### src/rtl/regfile_pkg.sv
// rtl/regfile_pkg.sv - shared opcode/state enums and instruction field decode for regfile_copy_hs
package regfile_pkg;

    typedef enum logic [1:0] {
        OP_COPY    = 2'b00,
        OP_SWAP    = 2'b01,
        OP_CLEAR   = 2'b10,
        OP_ILLEGAL = 2'b11
    } op_e;

    typedef enum logic [1:0] {
        S_IDLE,
        S_WAIT_IN,
        S_WAIT_OUT
    } state_e;

    localparam int MAX_IDX_W  = 8;
    localparam int INST_MAX_W = 2 + 2 * MAX_IDX_W;

    typedef struct packed {
        op_e                  op;
        logic [MAX_IDX_W-1:0] src;
        logic [MAX_IDX_W-1:0] dst;
    } inst_fields_t;

    // Fields are returned zero-extended to MAX_IDX_W so callers can range-check the full value.
    function automatic inst_fields_t decode_inst(input logic [INST_MAX_W-1:0] inst, input int idx_w);
        inst_fields_t            f;
        logic [INST_MAX_W-1:0]   mask;
        mask  = INST_MAX_W'((1 << idx_w) - 1);
        f.dst = MAX_IDX_W'(inst & mask);
        f.src = MAX_IDX_W'((inst >> idx_w) & mask);
        f.op  = op_e'(2'(inst >> (2 * idx_w)));
        return f;
    endfunction

endpackage

### src/rtl/regfile_copy_hs_if.sv
// rtl/regfile_copy_hs_if.sv - instruction/input/output handshakes and register visibility bundle
interface regfile_copy_hs_if #(
    parameter int WIDTH    = 8,
    parameter int NUM_REGS = 6
);
    localparam int IDX_W  = $clog2(NUM_REGS + 1);
    localparam int INST_W = 2 + 2 * IDX_W;

    logic                      inst_valid;
    logic                      inst_ready;
    logic [INST_W-1:0]         inst;
    logic [WIDTH-1:0]          in_data;
    logic                      in_valid;
    logic                      in_ready;
    logic [WIDTH-1:0]          out_data;
    logic                      out_valid;
    logic                      out_ready;
    logic [NUM_REGS*WIDTH-1:0] regs_flat;
    logic                      busy;
    logic                      err;

    modport master (
        output inst_valid, inst, in_data, in_valid, out_ready,
        input  inst_ready, in_ready, out_data, out_valid, regs_flat, busy, err
    );

    modport slave (
        input  inst_valid, inst, in_data, in_valid, out_ready,
        output inst_ready, in_ready, out_data, out_valid, regs_flat, busy, err
    );

endinterface

### src/rtl/regfile_io_ctrl.sv
// rtl/regfile_io_ctrl.sv - IDLE/WAIT_IN/WAIT_OUT handshake sequencer for regfile_copy_hs
module regfile_io_ctrl
    import regfile_pkg::*;
(
    input  logic clk,
    input  logic rst,
    input  logic start_in,
    input  logic start_out,
    input  logic in_valid,
    input  logic in_to_out,
    input  logic out_ready,
    output logic inst_ready,
    output logic in_ready,
    output logic out_valid,
    output logic busy
);

    state_e state_q;
    state_e state_d;

    always_ff @(posedge clk) begin
        if (rst) begin
            state_q <= S_IDLE;
        end else begin
            state_q <= state_d;
        end
    end

    always_comb begin
        state_d = state_q;
        case (state_q)
            S_IDLE: begin
                if (start_in) begin
                    state_d = S_WAIT_IN;
                end else if (start_out) begin
                    state_d = S_WAIT_OUT;
                end
            end
            S_WAIT_IN: begin
                if (in_valid) begin
                    state_d = in_to_out ? S_WAIT_OUT : S_IDLE;
                end
            end
            S_WAIT_OUT: begin
                if (out_ready) begin
                    state_d = S_IDLE;
                end
            end
            default: state_d = S_IDLE;
        endcase
    end

    // Outputs depend on state only, so accept logic upstream never loops back into itself.
    assign inst_ready = (state_q == S_IDLE);
    assign in_ready   = (state_q == S_WAIT_IN);
    assign out_valid  = (state_q == S_WAIT_OUT);
    assign busy       = (state_q != S_IDLE);

endmodule

### src/rtl/regfile_copy_hs.sv
// rtl/regfile_copy_hs.sv - register file with COPY/SWAP/CLEAR and handshaked I/O port
// REGFILE_ZERO_REG_EN: when defined, register 0 is hard-wired to zero.
module regfile_copy_hs
    import regfile_pkg::*;
#(
    parameter int WIDTH    = 8,
    parameter int NUM_REGS = 6
) (
    input  logic             clk,
    input  logic             rst,
    regfile_copy_hs_if.slave bus
);

    localparam int              IDX_W  = $clog2(NUM_REGS + 1);
    localparam logic [IDX_W-1:0] IO_IDX = IDX_W'(NUM_REGS);

    logic [WIDTH-1:0] regs [NUM_REGS];
    logic [WIDTH-1:0] out_data_q;
    logic [IDX_W-1:0] pend_dst_q;
    logic             err_q;

    inst_fields_t     fields;
    op_e              op;
    logic [IDX_W-1:0] src;
    logic [IDX_W-1:0] dst;
    logic             src_is_io;
    logic             dst_is_io;
    logic             illegal;
    logic             accept;
    logic             start_in;
    logic             start_out;
    logic             reg_op;
    logic             in_fire;
    logic             pend_is_io;

    logic inst_ready;
    logic in_ready;
    logic out_valid;
    logic busy;

    always_comb begin
        fields    = decode_inst(INST_MAX_W'(bus.inst), IDX_W);
        op        = fields.op;
        src       = IDX_W'(fields.src);
        dst       = IDX_W'(fields.dst);
        src_is_io = (src == IO_IDX);
        dst_is_io = (dst == IO_IDX);
        illegal   = (op == OP_ILLEGAL)
                 || (fields.src > MAX_IDX_W'(NUM_REGS))
                 || (fields.dst > MAX_IDX_W'(NUM_REGS))
                 || ((op == OP_SWAP) && (src_is_io || dst_is_io));
        accept    = bus.inst_valid && inst_ready;
        start_in  = accept && !illegal && (op == OP_COPY) && src_is_io;
        start_out = accept && !illegal && dst_is_io
                 && (((op == OP_COPY) && !src_is_io) || (op == OP_CLEAR));
        reg_op    = accept && !illegal && !dst_is_io && !((op == OP_COPY) && src_is_io);
    end

    assign in_fire    = bus.in_valid && in_ready;
    assign pend_is_io = (pend_dst_q == IO_IDX);

    regfile_io_ctrl u_io_ctrl (
        .clk        (clk),
        .rst        (rst),
        .start_in   (start_in),
        .start_out  (start_out),
        .in_valid   (bus.in_valid),
        .in_to_out  (pend_is_io),
        .out_ready  (bus.out_ready),
        .inst_ready (inst_ready),
        .in_ready   (in_ready),
        .out_valid  (out_valid),
        .busy       (busy)
    );

    always_ff @(posedge clk) begin
        if (rst) begin
            for (int i = 0; i < NUM_REGS; i++) begin
                regs[i] <= '0;
            end
            out_data_q <= '0;
            pend_dst_q <= '0;
            err_q      <= 1'b0;
        end else begin
            if (accept && illegal) begin
                err_q <= 1'b1;
            end
            if (reg_op) begin
                case (op)
                    OP_COPY:  regs[dst] <= regs[src];
                    OP_SWAP: begin
                        regs[dst] <= regs[src];
                        regs[src] <= regs[dst];
                    end
                    OP_CLEAR: regs[dst] <= '0;
                    default: ;
                endcase
            end
            if (start_in) begin
                pend_dst_q <= dst;
            end
            if (start_out) begin
                out_data_q <= (op == OP_CLEAR) ? '0 : regs[src];
            end
            if (in_fire) begin
                if (pend_is_io) begin
                    out_data_q <= bus.in_data;
                end else begin
                    regs[pend_dst_q] <= bus.in_data;
                end
            end
`ifdef REGFILE_ZERO_REG_EN
            // Last assignment wins, so every write to register 0 is discarded.
            regs[0] <= '0;
`else
`endif
        end
    end

    always_comb begin
        bus.regs_flat = '0;
        for (int i = 0; i < NUM_REGS; i++) begin
            bus.regs_flat[i*WIDTH +: WIDTH] = regs[i];
        end
    end

    assign bus.inst_ready = inst_ready;
    assign bus.in_ready   = in_ready;
    assign bus.out_valid  = out_valid;
    assign bus.out_data   = out_data_q;
    assign bus.busy       = busy;
    assign bus.err        = err_q;

endmodule

### src/flat_wrapper.sv
// flat-port wrapper written by rule: the top's interface ports become plain ports
module regfile_copy_hs_flat import regfile_pkg::*;
#(
    parameter int WIDTH    = 8,
    parameter int NUM_REGS = 6
)
  (clk, rst, bus_inst_valid, bus_inst, bus_in_data, bus_in_valid, bus_out_ready, bus_inst_ready, bus_in_ready, bus_out_data, bus_out_valid, bus_regs_flat, bus_busy, bus_err);
  regfile_copy_hs_if #(.WIDTH(WIDTH), .NUM_REGS(NUM_REGS)) bus_i ();
  input  logic clk;
  input  logic rst;
  input wire logic [$bits(bus_i.inst_valid)-1:0] bus_inst_valid;
  input wire logic [$bits(bus_i.inst)-1:0] bus_inst;
  input wire logic [$bits(bus_i.in_data)-1:0] bus_in_data;
  input wire logic [$bits(bus_i.in_valid)-1:0] bus_in_valid;
  input wire logic [$bits(bus_i.out_ready)-1:0] bus_out_ready;
  output wire logic [$bits(bus_i.inst_ready)-1:0] bus_inst_ready;
  output wire logic [$bits(bus_i.in_ready)-1:0] bus_in_ready;
  output wire logic [$bits(bus_i.out_data)-1:0] bus_out_data;
  output wire logic [$bits(bus_i.out_valid)-1:0] bus_out_valid;
  output wire logic [$bits(bus_i.regs_flat)-1:0] bus_regs_flat;
  output wire logic [$bits(bus_i.busy)-1:0] bus_busy;
  output wire logic [$bits(bus_i.err)-1:0] bus_err;
  assign bus_i.inst_valid = bus_inst_valid;
  assign bus_i.inst = bus_inst;
  assign bus_i.in_data = bus_in_data;
  assign bus_i.in_valid = bus_in_valid;
  assign bus_i.out_ready = bus_out_ready;
  assign bus_inst_ready = bus_i.inst_ready;
  assign bus_in_ready = bus_i.in_ready;
  assign bus_out_data = bus_i.out_data;
  assign bus_out_valid = bus_i.out_valid;
  assign bus_regs_flat = bus_i.regs_flat;
  assign bus_busy = bus_i.busy;
  assign bus_err = bus_i.err;
  regfile_copy_hs #(.WIDTH(WIDTH), .NUM_REGS(NUM_REGS)) u_core (.clk(clk), .rst(rst), .bus(bus_i));
endmodule
### config.mk
export PLATFORM = ihp-sg13g2
export DESIGN_NAME = regfile_copy_hs_flat
export DESIGN_NICKNAME = d
export VERILOG_FILES = /design/src/rtl/regfile_pkg.sv /design/src/rtl/regfile_copy_hs_if.sv /design/src/rtl/regfile_io_ctrl.sv /design/src/rtl/regfile_copy_hs.sv /design/src/flat_wrapper.sv
export SDC_FILE = /design/constraint.sdc
export NUM_CORES = 1
export LEC_CHECK = 0
export ABC_AREA = 1
export BUFFER_PORTS_ARGS = -buffer_cell sg13g2_buf_2
export CORE_MARGIN = 35
export CORE_UTILIZATION = 50
export CTS_CLUSTER_SIZE = 4
export DETAILED_ROUTE_END_ITERATION = 16
export HOLD_SLACK_MARGIN = 0.05
export PLACE_DENSITY_LB_ADDON = 0.25
export RECOVER_POWER = 100
export REMOVE_ABC_BUFFERS = 1
export SLEW_MARGIN = 20
export SYNTH_ARGS = -nofsm -noshare
export SYNTH_HDL_FRONTEND = slang
export SYNTH_HIERARCHICAL = 1
export SYNTH_SLANG_ARGS = --single-unit
### constraint.sdc
create_clock -name clk -period 2.4 [get_ports clk]
set_input_delay 0.36 -clock clk [delete_from_list [all_inputs] [get_ports clk]]
set_output_delay 0.36 -clock clk [all_outputs]
set_load 0.01 [all_outputs]
==> metrics, run 1 <==
worst-path maximum fanout 8; WL/cell 28.1 microns; Die Ht 212 microns; Primary FF master, synth dfrbpq_1; Synthesis Warnings 6; share of layout cells above drive strength 1 0.0614; pins over their fanout limit 1; Cells on Worst Hold Path 2; drc violations 0; Core Rows 36; largest net degree at the start of global routing 17; P_leak 0.497 uW; Clock Skews 24.6 ps; vias 6,452; f_max 0.480 GHz; R2R cell count 10; Final Cycle Share 0.869; WP data required 2570 ps; hpwl dp 23,400 microns; fin crit period 2080 ps; syn_area_per_cell 11.7 sq um; Yosys cell types 27; Synth Instances 862; port bufs 81; HP Class input pin to flop; n_diodes 0; crit path DAT 2260 ps; ranking of synthesized cells by area dfrbpq_1 34%, nand2_1 15%, nor2b_1 8.4%, nand3_1 8.0%, nor2_1 6.0%; most frequent cell after synthesis nand2_1; tap cells 0; final non-filler cell total 1,059; Setup crit end kind flop; crit path kind flop to flop; CP peak stage delay 350 ps; post_cts resized 0; fraction of the mapped netlist area in compound gates 0.104; Max-cap violations 0; Setup Total Neg Slack 0 ps; Total Power 3310 uW; final instance area 12,000 sq um; latest clock arrival within the worst-skew pair 310 ps; # setup viols final 0; status finished, violations left; main combinational cell family by area after synthesis simple AND/OR/NAND/NOR gates; Mapped Area 10,100 sq um; Syn-to-layout area delta 19.2%; IO Count 82; total grt overflow 0; clock root cell buf_8; xor/xnor share of the synthesized area 0; core area 19,300 sq um; Simple-Gate Fraction of Synth Area 0.472; Nets 1,072; Vias/cell 6.09; Synth area leader dfrbpq_1; placed instance area 11,400 sq um; multiplexer area fraction after synthesis 0; Worst Tran Pin Value 404 ps; Initial Util 0.522; Cell Chain, Critical Path nor2_1 > nand2_1 > inv_1 > nand3_1 > nor3_2 > nand3_1 > buf_1 > buf_1 > nand4_1 > nand2_1; die area 45,000 sq um; Hold Fails Final Rpt 0; CTS tree built; DIE WIDTH 212 microns; # clock sinks 70; CTS clk-pin slew, worst paths 30 ps; Slew headroom 0.839; synthesized flop and latch total 70; TritonRoute pass-1 iters 5; area share of the largest cell type after synthesis 0.340; gpl congestion 0.551; unrepaired setup endpoints after global routing false; CTS Buf Count 17; CTS Buffer Depth 2; Total GRT Usage 0.0864; drt total wl 29,800 microns; dpl cells 1,032; hold buffers post-CTS 0; sequential fraction of the synthesis area 0.340; pwr/cell area 274 nW/um^2; first-pass GRT wire length 43,400 microns; top post-synthesis cells by count 215 x nand2_1, 94 x nor2b_1, 89 x nand3_1; vias in the first global route 5,953; slowest library cell on the worst path nor3_2; Worst setup SP type flop; VDD IR max 13.8 mV; # H-tree levels 4; Slew Viols, Final 0; violated checks fanout limit; 1st-iter DRT viols 517; setup bufs post-CTS 0; post-route ant nets 0; initial antenna violation count 0
==> where the power goes <==
part	switching, uW	internal, uW	total (uW)
sequential	15.0	1600	1620
clock	424	1010	1430
combinational	176	76.8	253
==> final timing paths <==
path	slack, ps	to	startpoint
worst max-delay path	320	u_core/regs[2][0]	u_core/u_io_ctrl/state_q[1]
worst min-delay path	280	u_core/bus.err	rst
worst max register to register	320	u_core/regs[2][0]	u_core/u_io_ctrl/state_q[1]
worst min register to register	300	u_core/bus.err	u_core/bus.err
==> per-stage QoR <==
step / hold slack [ps] / util / worst slack [ps]
after floorplan: 268 / - / 133
after global placement: 279 / 0.588 / 303
after detailed placement: 288 / 0.588 / 289
after CTS: 256 / 0.629 / 364
after global routing: 236 / 0.623 / 143
final: 277 / 0.623 / 315
==> logic make-up after synthesis <==
kind of cell | count (synthesis)
and+or+nand+nor | 568
AOI/OAI and AO/OA | 112
buffers and inverters | 110
DFF | 70
other | 2
==> sequential cells by signal, indices dropped and copies added (netlist names) <==
register	flops
u_core/regs	56
u_core/u_io_ctrl/state_q	2
u_core/bus.err	1
u_core/bus.out_data	8
u_core/pend_dst_q	3
==> worst max-delay path: cells and delay by family (launching register included) <==
family                 cells  cell delay (ps)
AND/OR/NAND/NOR            7             1310
buffers and inverters      3              420
flip-flops                 1              230
==> area by class of cell <==
| class | count | area [sq um] |
|---|---|---|
| Clock buffer | 17 | 749 |
| Clock inverter | 10 | 54.4 |
| Fill cell | 1151 | 7290 |
| Inverter | 65 | 388 |
| Multi-Input combinational cell | 680 | 5810 |
| Sequential cell | 70 | 3430 |
| Tie cell | 70 | 508 |
| Timing Repair Buffer | 147 | 1100 |
==> placed cells by master, fill, tap and decap left out, drive strengths merged, types with 4 or more instances in the layout <==
cell and count:
a22oi 17, nor3 16, nand3 89, inv 75, o21ai 47, tiehi 70, a21oi 47, nand2b 13
and2 4, nor2 88, nand2 220, nor2b 96, buf 164, dfrbpq 70, nand4 41
==> routing by layer <==
layer | global-route usage | vias up | wire, microns
Metal4 | 0.00479 | 14 | 2230
Metal2 | 0.201 | 2889 | 13600
Metal5 | 0.00123 | - | 151
Metal1 | - | 3217 | -
Metal3 | 0.144 | 332 | 13800
(Power assumes the default switching activity.)
==> inputs of run 2 (changes only) <==
ABC_AREA = not set   (was 1)
==> run 2 against run 1 <==
The flow still finishes with violations (fanout limit). Maximum frequency up 2.7%. Global-route usage down 0.79 points. Routed wire length down 15%. Hold slack worse by 55 ps. Power down 12%. First-iteration DRC count up 6.0%. Combinational power up 47%. Sequential power up 4%. Clock power down 40%. Largest power group unchanged.
==> metrics, run 2 <==
vias 5,303; port bufs 81; latest clock arrival within the worst-skew pair 340 ps; Setup Total Neg Slack 0 ps; Synth area leader dfrbpq_1; Nets 764; top post-synthesis cells by count 88 x nor2_1, 70 x dfrbpq_1, 63 x a221oi_1; VDD IR max 2.46 mV; # setup viols final 0; area share of the largest cell type after synthesis 0.378; IO Count 82; core area 17,300 sq um; drc violations 0; wl on Metal2 11,200 microns; CTS clk-pin slew, worst paths 30 ps; HP Class input pin to flop; Initial Util 0.525; n_diodes 0; Total GRT Usage 0.0786; Final Cycle Share 0.845; crit path kind flop to flop; Max-cap violations 0; most frequent cell after synthesis nor2_1; worst-path maximum fanout 8; Syn-to-layout area delta 13.1%; CTS Buf Count 17; Vias/cell 7.06; 1st-iter DRT viols 548; drt total wl 25,200 microns; hpwl dp 20,600 microns; highest-count cells in the layout ignoring fill and taps 103 x buf_1, 89 x nor2_1, 70 x dfrbpq_1, 70 x tiehi, 63 x a221oi_1; clock root cell buf_4; first-pass GRT wire length 37,400 microns; Setup crit end kind flop; initial antenna violation count 0; f_max 0.493 GHz; DIE WIDTH 205 microns; setup bufs post-CTS 0; CTS tree built; hold buffers post-CTS 0; status finished, violations left; tap cells 0; synthesized flop and latch total 70; Core Rows 34; Metal4 wire len 2290 microns; Place WS 344 ps; Clock Skews 3.81 ps; Hold Fails Final Rpt 0; Slew headroom 0.781; Worst Tran Pin Value 550 ps; post_cts resized 0; Die Ht 205 microns; # clock sinks 70; # H-tree levels 4; WP data required 2590 ps; final worst slack 371 ps; syn_area_per_cell 15.3 sq um; Worst setup SP type flop; max reg flops 56; ranking of synthesized cells by area dfrbpq_1 38%, a221oi_1 10%, mux2_1 8.4%, nor2_1 7.0%, a22oi_1 5.3%; pins over their fanout limit 1; largest net degree at the start of global routing 17; violated checks fanout limit; post-route ant nets 0; die area 41,900 sq um; share of layout cells above drive strength 1 0.0666; fillers 970; GRT Max-Usage Layer Metal2; Global Route Metal3 Usage 0.131; WL/cell 33.5 microns; Metal4 Use GR 0.00340; Synthesis Warnings 6; CTS Buffer Depth 2; Slew Viols, Final 0; fin crit period 2030 ps; Yosys cell types 35; unrepaired setup endpoints after global routing false; Biggest register u_core/regs; Synth Instances 594; TritonRoute pass-1 iters 5; Multi-input gate area 4820 sq um; Metal3 wire length 11,600 microns; P_leak 0.476 uW; crit path DAT 2220 ps; Primary FF master, synth dfrbpq_1; total grt overflow 0; pwr/cell area 283 nW/um^2; vias in the first global route 5,031; register area 3430 sq um; tightest hold margin 222 ps; global routing usage on Metal2 0.186; gpl congestion 0.520; Mapped Area 9080 sq um; sequential fraction of the synthesis area 0.378; commonest non-fill, non-tap cell in the layout buf_1
## run 2: changes by cell type after synthesis, sizes merged, moves of 42 or more
cell / previous run / this run
a221oi: 0 / 63
nand3: 89 / 7
nand2: 220 / 25
mux2: 0 / 42
nor2b: 96 / 25
## run 2: worst paths after layout
check / to / depth (start not counted) / slack, ps / start
worst min-delay path: u_core/u_io_ctrl/state_q[1] / 4 / 220 / bus_out_ready
worst min register to register: u_core/bus.err / 2 / 310 / u_core/bus.err
worst max register to register: u_core/regs[2][0] / 8 / 370 / u_core/u_io_ctrl/state_q[0]
worst max-delay path: u_core/regs[2][0] / 8 / 370 / u_core/u_io_ctrl/state_q[0]
## run 2: area by class of cell
cell class	count	share of cell area
flip-flops and latches	70	0.334
inverters	26	0.0140
repair buffers	122	0.0896
tie cells	70	0.0495
clock inverters	10	0.00530
clock buffers	17	0.0382
multi-input cells	436	0.470
## run 2: logic make-up (layout without fill, tap and decap cells)
group,count (synthesis),count (layout),share of synthesized area
other,2,70,0.00160
AO/OA/AOI/OAI,163,163,0.211
AND/OR/NAND/NOR,227,227,0.221
buffers and inverters,86,175,0.0878
multiplexers,46,46,0.101
flip-flops,70,70,0.378
## run 2: per-layer routing
| layer | vias to the layer above | part of all wire |
|---|---|---|
| Metal3 | 397 | 0.46 |
| Metal5 | - | 0.0027 |
| Metal1 | 2464 | - |
| Metal4 | 7 | 0.091 |
| Metal2 | 2435 | 0.45 |
## run 2: metrics by stage
stage / cells / power [uW] / utilization / area (sq um)
after CTS: 751 / 2930 / 0.602 / 10400
after detailed placement: 724 / 2080 / 0.576 / 9950
after global routing: 751 / 3010 / 0.594 / 10300
after floorplan: 602 / 1890 / - / 8920
final: 751 / 2910 / 0.594 / 10300
after global placement: 724 / 2070 / 0.576 / 9950
## run 2: critical path, cell delays in order (launching register included)
cell	delay [ps]
dfrbpq_1	200
or2_2	140
inv_1	80
nand2_1	120
a21oi_1	310
nand2_1	260
o21ai_1	250
nor2b_1	360
a221oi_1	150
## run 2: power by group
part           internal, uW  switching, uW
clock                   515            337
combinational           131            240
sequential             1640           44.5
total                  2290            621
==> inputs of run 3 (changes only) <==
clock period = 1.79 ns   (was 2.4 ns; I/O delays follow)
==> run 3 against run 2 <==
Register-to-register slack lost 220 ps. Via count is essentially flat. Setup slack lost 220 ps. Design area grew 2.3%. The flow still finishes with violations (fanout limit). Highest routed layer unchanged. Clock skew grew 3.9 ps. Critical path depth grew 1. Global-route usage shrank 0.13 points. Cell count grew 2.9%. Die area is the same. Clock-buffer cell count is the same.
==> metrics, run 3 (synthesis results as in run 2) <==
fillers 968; hpwl dp 20,700 microns; Slew Viols, Final 0; fin crit period 1640 ps; gpl congestion 0.518; status finished, violations left; Max-cap violations 0; WL/cell 32.4 microns; share of layout cells above drive strength 1 0.0854; tap cells 0; Total Power 3930 uW; n_diodes 0; post-route ant nets 0; pins over their fanout limit 1; CTS Buffer Depth 2; total grt overflow 0; crit path kind flop to flop; max reg flops 56; Nets 786; f_max 0.609 GHz; commonest non-fill, non-tap cell in the layout buf_1; Core Rows 34; Setup Total Neg Slack 0 ps; Slew headroom 0.816; latest clock arrival within the worst-skew pair 340 ps; Setup crit end kind flop; HP Class input pin to flop; WP data required 1970 ps; largest net degree at the start of global routing 17; drc violations 0; highest-count cells in the layout ignoring fill and taps 112 x buf_1, 89 x nor2_1, 70 x dfrbpq_1, 70 x tiehi, 63 x a221oi_1; drt total wl 25,100 microns; crit path DAT 1830 ps; port bufs 81; initial antenna violation count 0; slowest library cell on the worst path buf_1; core area 17,300 sq um; CTS Buf Count 17; die area 41,900 sq um; Vias/cell 6.87; Total GRT Usage 0.0773; DIE WIDTH 205 microns; VDD IR max 6.91 mV; CTS clk-pin slew, worst paths 40 ps; CTS tree built; worst path bufs/invs 2; hold buffers post-CTS 0; Initial Util 0.525; pwr/cell area 374 nW/um^2; Clock Skews 7.74 ps; Worst Tran Pin Value 462 ps; # setup viols final 0; violated checks fanout limit; first-pass GRT wire length 36,800 microns; vias in the first global route 5,062; P_leak 0.464 uW; Hold Fails Final Rpt 0; TritonRoute pass-1 iters 5; Worst setup SP type flop; CP peak stage delay 220 ps; Final Cycle Share 0.918; # H-tree levels 4; Crit path top cell by count nand2_1; 1st-iter DRT viols 370; clock root cell buf_4; IO Count 82; worst-path maximum fanout 8; Biggest register u_core/regs; # clock sinks 70; vias 5,308; unrepaired setup endpoints after global routing false; Cell Chain, Critical Path or2_2 > inv_1 > nand2_1 > a21oi_2 > nand2_1 > o21ai_1 > buf_1 > nor2_1 > a221oi_1; Syn-to-layout area delta 15.7%; Top Family by Delay on Critical Path simple AND/OR/NAND/NOR gates; Die Ht 205 microns
==> run 3: per-stage QoR <==
step	std cells	setup WS (ps)	instance area, sq um	util	hold slack [ps]
after floorplan	602	115	8920	-	304
after global placement	745	159	10100	0.587	305
after detailed placement	745	132	10100	0.587	305
after CTS	772	119	10600	0.613	129
after global routing	773	50.0	10500	0.608	126
final	773	147	10500	0.608	134
==> run 3: path summary, 6_finish.rpt <==
kind,slack (ps),from,to,depth (start not counted)
max,150,u_core/u_io_ctrl/state_q[0],u_core/regs[0][4],9
min,130,bus_out_ready,u_core/u_io_ctrl/state_q[1],4
max reg2reg,150,u_core/u_io_ctrl/state_q[0],u_core/regs[0][4],9
min reg2reg,320,u_core/bus.err,u_core/bus.err,2
==> run 3: area by class of cell <==
class	count	area [sq um]	area share
flip-flops and latches	70	3430	0.327
clock inverters	10	54.4	0.00518
tie cells	70	508	0.0484
multi-input cells	436	4840	0.461
clock buffers	17	392	0.0373
repair buffers	144	1140	0.108
inverters	26	143	0.0137
==> run 3: report_power, final <==
part / internal, uW / switching, uW / total, uW
Clock: 690 / 465 / 1160
Combinational: 190 / 320 / 510
Sequential: 2200 / 61.7 / 2260
==> run 3: repair_timing <==
| item | 4_1_cts | 5_1_grt |
|---|---|---|
| endpoints found under the hold margin | 0 | 0 |
| setup endpoints to repair | 0 | 9 |
| setup buffers | 0 | 1 |
| gates resized for setup | 0 | 1 |
==> run 3: tightest hold or removal path: stages <==
cell and delay (ps):
buf_2 50, nor2_1 30, nand2_1 40, o21ai_1 40
==> run 3: metal layers <==
metal   vias up  routed length (microns)  track usage
Metal1     2512                        -            -
Metal2     2435                    11400        0.179
Metal3      344                    11600        0.133
Metal4       17                     1970      0.00196
Metal5        -                      113     0.000248
